`src/rtl/hazard_pkg.sv`:
```
// Shared types and instruction-field constants for the pipeline hazard controller.
package hazard_pkg;

    typedef enum logic {
        RUN         = 1'b0,
        MULDIV_BUSY = 1'b1
    } state_e;

    localparam logic [5:0] OP_RTYPE = 6'd0;
    localparam logic [5:0] OP_BEQ   = 6'd4;
    localparam logic [5:0] OP_BNE   = 6'd5;
    localparam logic [5:0] OP_SW    = 6'd43;

    localparam int OP_MSB = 31;
    localparam int OP_LSB = 26;
    localparam int RS_MSB = 25;
    localparam int RS_LSB = 21;
    localparam int RT_MSB = 20;
    localparam int RT_LSB = 16;

endpackage

```
`src/rtl/hazard_control_unit_load_use_detect.sv`:
```
// Load-use detector: flags an ID instruction that reads the register a load in ID/EX is about to write.
module load_use_detect
    import hazard_pkg::*;
(
    input  logic [31:0] instruction_id,
    input  logic        idex_memread,
    input  logic [4:0]  idex_rt,
    output logic        lu
);

    logic [5:0] opcode;
    logic [4:0] rs;
    logic [4:0] rt;
    logic       reads_rt;

    assign opcode = instruction_id[OP_MSB:OP_LSB];
    assign rs     = instruction_id[RS_MSB:RS_LSB];
    assign rt     = instruction_id[RT_MSB:RT_LSB];

    // Only these formats use rt as a source; for I-type ALU ops and loads it is the destination.
    assign reads_rt = (opcode == OP_RTYPE) || (opcode == OP_BEQ) ||
                      (opcode == OP_BNE)   || (opcode == OP_SW);

    assign lu = idex_memread && (idex_rt != 5'd0) &&
                ((idex_rt == rs) || (reads_rt && (idex_rt == rt)));

endmodule

```
`src/rtl/hazard_control_unit.sv`:
```
// Front-end hazard controller: load-use stalls, mult/div occupancy holds, taken-branch redirects.
module hazard_control_unit
    import hazard_pkg::*;
#(
    parameter int MUL_LATENCY = 4
) (
    input  logic        clk,
    input  logic        rst,
    input  logic [31:0] Instruction_ID,
    input  logic        MulDiv_ID,
    input  logic        IDEX_MemRead,
    input  logic [4:0]  IDEX_Rt,
    input  logic        Branch_Taken_EX,
    input  logic [31:0] Branch_Target_EX,
    output logic        PCWrite,
    output logic        freeze,
    output logic        flush,
    output logic        PCSrc,
    output logic [31:0] Branch_Address,
    output logic        IDEX_Bubble,
    output logic [31:0] Stall_Count
);

    localparam logic [3:0] BUSY_INIT = 4'(MUL_LATENCY - 1);

    state_e      state_q, state_d;
    logic [3:0]  busy_cnt_q, busy_cnt_d;
    logic [31:0] stall_count_q, stall_count_d;
    logic        lu;

    load_use_detect u_lu (
        .instruction_id (Instruction_ID),
        .idex_memread   (IDEX_MemRead),
        .idex_rt        (IDEX_Rt),
        .lu             (lu)
    );

    always_comb begin
        state_d        = state_q;
        busy_cnt_d     = busy_cnt_q;
        PCWrite        = 1'b1;
        freeze         = 1'b0;
        flush          = 1'b0;
        PCSrc          = 1'b0;
        Branch_Address = 32'd0;
        IDEX_Bubble    = 1'b0;

        if (rst) begin
            state_d    = RUN;
            busy_cnt_d = 4'd0;
        end else if (Branch_Taken_EX) begin
            // Anything in IF/ID is wrong-path, including a mult/div waiting to issue.
            PCSrc          = 1'b1;
            Branch_Address = Branch_Target_EX;
            flush          = 1'b1;
            IDEX_Bubble    = 1'b1;
            state_d        = RUN;
            busy_cnt_d     = 4'd0;
        end else begin
            case (state_q)
                RUN: begin
                    if (lu) begin
                        PCWrite     = 1'b0;
                        freeze      = 1'b1;
                        IDEX_Bubble = 1'b1;
                    end else if (MulDiv_ID) begin
                        state_d    = MULDIV_BUSY;
                        busy_cnt_d = BUSY_INIT;
                    end
                end
                MULDIV_BUSY: begin
                    PCWrite     = 1'b0;
                    freeze      = 1'b1;
                    IDEX_Bubble = 1'b1;
                    busy_cnt_d  = busy_cnt_q - 4'd1;
                    if (busy_cnt_q == 4'd1) begin
                        state_d = RUN;
                    end
                end
                default: begin
                    state_d    = RUN;
                    busy_cnt_d = 4'd0;
                end
            endcase
        end

        // freeze is already low during reset, so this never counts reset cycles.
        stall_count_d = stall_count_q;
        if (freeze && (stall_count_q != 32'hFFFF_FFFF)) begin
            stall_count_d = stall_count_q + 32'd1;
        end
    end

    always_ff @(posedge clk) begin
        if (rst) begin
            state_q       <= RUN;
            busy_cnt_q    <= 4'd0;
            stall_count_q <= 32'd0;
        end else begin
            state_q       <= state_d;
            busy_cnt_q    <= busy_cnt_d;
            stall_count_q <= stall_count_d;
        end
    end

    assign Stall_Count = stall_count_q;

endmodule

```
`config.mk`:
```
export PLATFORM = ihp-sg13g2
export DESIGN_NAME = hazard_control_unit
export DESIGN_NICKNAME = d
export VERILOG_FILES = /design/src/rtl/hazard_pkg.sv /design/src/rtl/hazard_control_unit_load_use_detect.sv /design/src/rtl/hazard_control_unit.sv
export SDC_FILE = /design/constraint.sdc
export NUM_CORES = 1
export LEC_CHECK = 0
export BUFFER_PORTS_ARGS = -buffer_cell sg13g2_buf_1
export CELL_PAD_IN_SITES_DETAIL_PLACEMENT = 1
export CELL_PAD_IN_SITES_GLOBAL_PLACEMENT = 2
export CORE_MARGIN = 17
export CORE_UTILIZATION = 28
export CTS_BUF_LIST = sg13g2_buf_16
export DETAILED_ROUTE_END_ITERATION = 10
export GPL_TIMING_DRIVEN = 0
export PLACE_DENSITY_LB_ADDON = 0.1
export SETUP_SLACK_MARGIN = 0.3
export SLEW_MARGIN = 15
export SYNTH_ARGS = -nofsm -noshare
export SYNTH_HDL_FRONTEND = slang
export SYNTH_SLANG_ARGS = --single-unit
```
`constraint.sdc`:
```
create_clock -name clk -period 1.7 [get_ports clk]
set_clock_uncertainty 0.2 [all_clocks]
set_input_delay 0.085 -clock clk [delete_from_list [all_inputs] [get_ports clk]]
set_output_delay 0.085 -clock clk [all_outputs]
set_load 0.1 [all_outputs]
```
======== Word-level counts from Yosys, hierarchy flattened ========
Cells that the tools add are included.
storage, ports and cells
  bits in registers ....................... 37
  bits of input ports ..................... 74
  output and inout bits ................... 69
  word-level logic and storage cells ...... 48
operators by class
  $add $sub $neg .......................... 2
  equal/unequal tests ..................... 9
  multiplexer cells ....................... 21
  bitwise logic cells ..................... 1
  reductions and logical operators ........ 12
operator list
  kind                                                                count
  32-bit 2-to-1 mux                                                   2
  32-bit by 1-bit adder with 32-bit output, second input constant     1
  32-bit != test, second input constant                               1
  1-bit 2-to-1 mux                                                    13
  6-bit by 3-bit == test with 1-bit output, second input constant     2
  5-bit == test                                                       2
  4-bit 2-to-1 mux                                                    2
  4-bit case mux with 2 select lines                                  1
  6-bit == test, second input constant                                1
  6-bit zero test                                                     1
  1-bit case mux with 2 select lines                                  3
  5-bit nonzero test                                                  1
  4-bit by 1-bit == test with 1-bit output, second input constant     1
  1-bit logical AND                                                   4
  1-bit logical OR                                                    4
  2-bit != test, second input constant                                2
  4-bit by 1-bit subtractor with 4-bit output, second input constant  1
  2-bit AND reduction                                                 1
  2-bit OR reduction                                                  1
  1-bit inverter                                                      1

======== Longest topological paths before layout ========
  depth in word-level cells ............... 12
  mapped depth ............................ 8
  mapped depth without buffers ............ 6

======== Hierarchy ========
From an unflattened synthesis, not the netlist that was laid out.
unflattened totals
  cells, all modules ...................... 303
  area, all modules ....................... 4552.3 µm²
modules (own cells, without submodules)
  module               instances  cells an instance  area each (µm²)  seq. area each (µm²)
  hazard_control_unit  1          282                4287.4           1812.6
  load_use_detect      1          21                 264.9            0.0

======== Worst setup path before layout ========
No wires, ideal clock.
  path kind ............................... register to register
  start point ............................. register stall_count_q[0], in the netlist Stall_Count[0]
  end point ............................... register stall_count_q[19], in the netlist Stall_Count[19]
  setup time .............................. 0.122 ns
  data arrival time ....................... 1.696 ns
  data required time ...................... 1.378 ns
  setup slack ............................. -0.319 ns
  stages on the path, launching flop included .. 6
  buffers on the path ..................... 0
  clock period less this slack ............ 2.019 ns
  cells stage by stage .................... dfrbpq_1 nand4_1 nor4_2 nand3_1 nor4_1 mux2_1
on the way
  cells in the longest elaborated chain, start to end .. 2
  elaborated cells between the ends (all ways) .. 3
  those cells by class .................... add/sub: 1; eq/ne: 1; reduce/logical: 1
ends and longest elaborated chain
  what                                                                                              line                        source
  start: declaration                                                                                hazard_control_unit.sv:28   logic [31:0] stall_count_q, stall_count_d;
  start signal: assignment                                                                          hazard_control_unit.sv:102  stall_count_q <= stall_count_d;
  parallel branches: the longest is 2 deep, another holds 32-bit by 1-bit adder with 32-bit output  n/a
Several ways; the timed one is not identified.
A chain may end at the register's enable or synchronous reset.

======== Worst setup path in the final report ========
  start point ............................. register stall_count_q[6], in the netlist Stall_Count[6]
  end point ............................... register stall_count_q[9], in the netlist Stall_Count[9]
Same word-level chain as after synthesis.

==> qor.yml <==
drv_fanout: 0
tightestPinTransition_ns: 0.4384
yosys-top-cells-count: "and2_1, dfrbpq_1, nor2_1"
post-route-period-util_pct: 96.15
rows: 33
dr.pass1.iters: 6
place_area_um2: 6038
max_clock_freq_mhz: 611.8
yosysWarnings: 1
clkPwrFrac_pct: 41.0
path_clk_slew_ns: 0.02
drtAntennaViolNets: 0
cts_buffers: 9
worst-path-max-fanout: 8
nWellTaps: 0
syn2layout_area_growth_pct: 73.85
grt_pass1_vias: 2947
grt_max_degree: 9
p_sw_share_pct: 21.07
status: "finished clean"
utilization_pct: 49.83
antenna_cells: 0
hp-class: "primary input to register"
antenna_found_initial: 0
grt_pass1_wl_mm: 22.35
drive_gt1_share_pct: 27.72
synth.area.top_cells: "dfrbpq_1, mux2_1, and2_1"
power.switching_w: 0.0005685
clock_sinks: 37
die_x_um: 161.2
hold_viol: 0
place_congestion: 0.4774
filler_cell_count: 1106
ir_worst_vdd_mv: 9.199
slew_headroom_pct: 82.52
cts.htree.levels: 3
critPathKind: "register to register"
dieArea_um2: 25990
totalWireLength_mm: 14.95
powerDensity_nw_per_um2: 342.6
yosysSeqAreaShare_pct: 40.01
arrival_ns: 1.47
end_kind: "register"
p_comb_share_pct: 14.8
routedWlPerCell_um: 27.08
rsz0062_at_grt: "true"
synth_area_um2: 4531
synth_ff_type: "dfrbpq_1"
post-synth-top-area-cell: "dfrbpq_1"
synth_top_area_share_pct: 40.01
maxCapViolations: 0
drv_slew: 0
synth.most_common_cell: "and2_1"
final_nets: 622
grt_overflow: 0
setup_violations: 0
drc_errors: 0
multi_input_area_um2: 2742
syn_area_per_cell_um2: 14.76
final-seq-area_um2: 1863
clock_latency_ns: 0.16
dr_total_vias: 2852
synth_cell_types: 29
intPower_w: 0.002130
power.leakage_nw: 507.4
cts_tree: "built"
startpoint_type: "register"
hpwl_mm: 10.82
period_needed_ns: 1.634
cp.required_ns: 1.53
grtUsageTotal_pct: 7.628
io_buffers: 126
ys_seq_elements: 37
io_pins: 143
syn_inst: 307
root_buffer: "buf_16"
viasPerCell: 5.167
power.share.sequential_pct: 44.3
die_h_um: 161.2
drt_iter0_drc: 140
start_util_pct: 28.66
core_um2: 15810
cts_buffer_depth: 2
postLayoutCellArea_um2: 7876
-- layout by cell type, fill, tap and decap left out, drive strengths merged --
master       count
a21o             5
a21oi           13
a221oi           4
a22oi            1
and2            38
and3             2
and4             6
buf            219
dfrbpq          37
dlygate4sd3      1
inv             21
mux2            23
nand2           15
nand2b           4
nand3           18
nand3b           1
nand4           11
nor2            31
nor2b           23
nor3             4
nor4            18
o21ai            4
or2              3
or3              2
or4              1
tiehi           37
xnor2            1
xor2             9
-- sequential cells by signal, indices dropped and copies added, names as in the netlist --
| register | count |
|---|---|
| busy_cnt_q | 4 |
| Stall_Count | 32 |
| state_q | 1 |
-- worst max-delay path: stages (launching register included) --
cell	delay, ns
dfrbpq_2	0.20
nand4_1	0.12
buf_4	0.11
nor4_2	0.16
and2_1	0.13
a221oi_1	0.13
buf_2	0.12
buf_8	0.08
buf_16	0.07
a21o_1	0.12
a21oi_2	0.06
-- area by class of cell --
class                           count  area share (%)
Timing Repair Buffer              194           28.52
Clock inverter                      6          0.4147
Tie cell                           37           3.409
Inverter                           15           1.221
Buffer                             17           2.787
Multi-Input combinational cell    237           34.81
Clock buffer                        9           5.183
Sequential cell                    37           23.66
-- routing by layer --
metal	global-route usage, %	up-vias	share of wire, %	wire length (um)
Metal5	0	-	0	0
Metal4	0	0	0.56	84
Metal3	10.90	20	40	5994
Metal2	20.78	1291	59	8871
Metal1	-	1541	-	-
-- cells by family (layout without fill, tap and decap cells) --
kind of cell | after synthesis | count (layout) | synth area share, %
buffers and inverters | 32 | 241 | 4.606
xor gates and xnor gates | 10 | 10 | 3.204
AOI/OAI and AO/OA | 27 | 27 | 6.327
DFF | 37 | 37 | 40.01
other | 1 | 37 | 0.1602
muxes | 23 | 23 | 9.211
and+or+nand+nor | 177 | 177 | 36.48
-- stage by stage --
stage	setup WS [ns]	instances	total power, W	hold WS [ns]	setup TNS, ns
floorplan	-0.07084	343	0.001417	-0.03313	-0.7431
global placement	-0.2585	469	0.001492	0.06237	-6.564
detailed placement	-0.3852	482	0.001503	0.07010	-13.81
CTS	0.05654	535	0.002704	0.06098	0
global route	-0.04599	552	0.002782	0.03131	-0.2739
finish	0.06552	552	0.002699	0.03663	0
-- path summary, 6_finish.rpt --
check / endpoint / cells after the start / slack [ns] / startpoint
hold reg to reg: busy_cnt_q[3] / 2 / 0.11 / busy_cnt_q[3]
setup / recovery: Stall_Count[9] / 10 / 0.07 / Stall_Count[6]
setup reg to reg: Stall_Count[9] / 10 / 0.07 / Stall_Count[6]
hold / removal: Stall_Count[16] / 3 / 0.04 / Branch_Taken_EX
-- power groups by stage --
stage	combinational, W	clock [W]	sequential (W)
final	0.000398	0.00111	0.00119
after global routing	0.000422	0.00116	0.00119
after CTS	0.000383	0.00113	0.00119
after detailed placement	0.000298	0	0.00120
after global placement	0.000287	0	0.00120
after floorplan	0.000209	0	0.00121
-- what timing repair did --
item / 4_1_cts / 5_1_grt
hold buffers: 1 / 0
gates cloned: 0 / 0
hold endpoints to repair: 1 / 0
gates resized for setup: 133 / 25
pin swaps: 30 / 23
endpoints found under the setup margin: 69 / 71
setup buffers: 37 / 17
No activity file was read; power rests on OpenSTA's default activity.
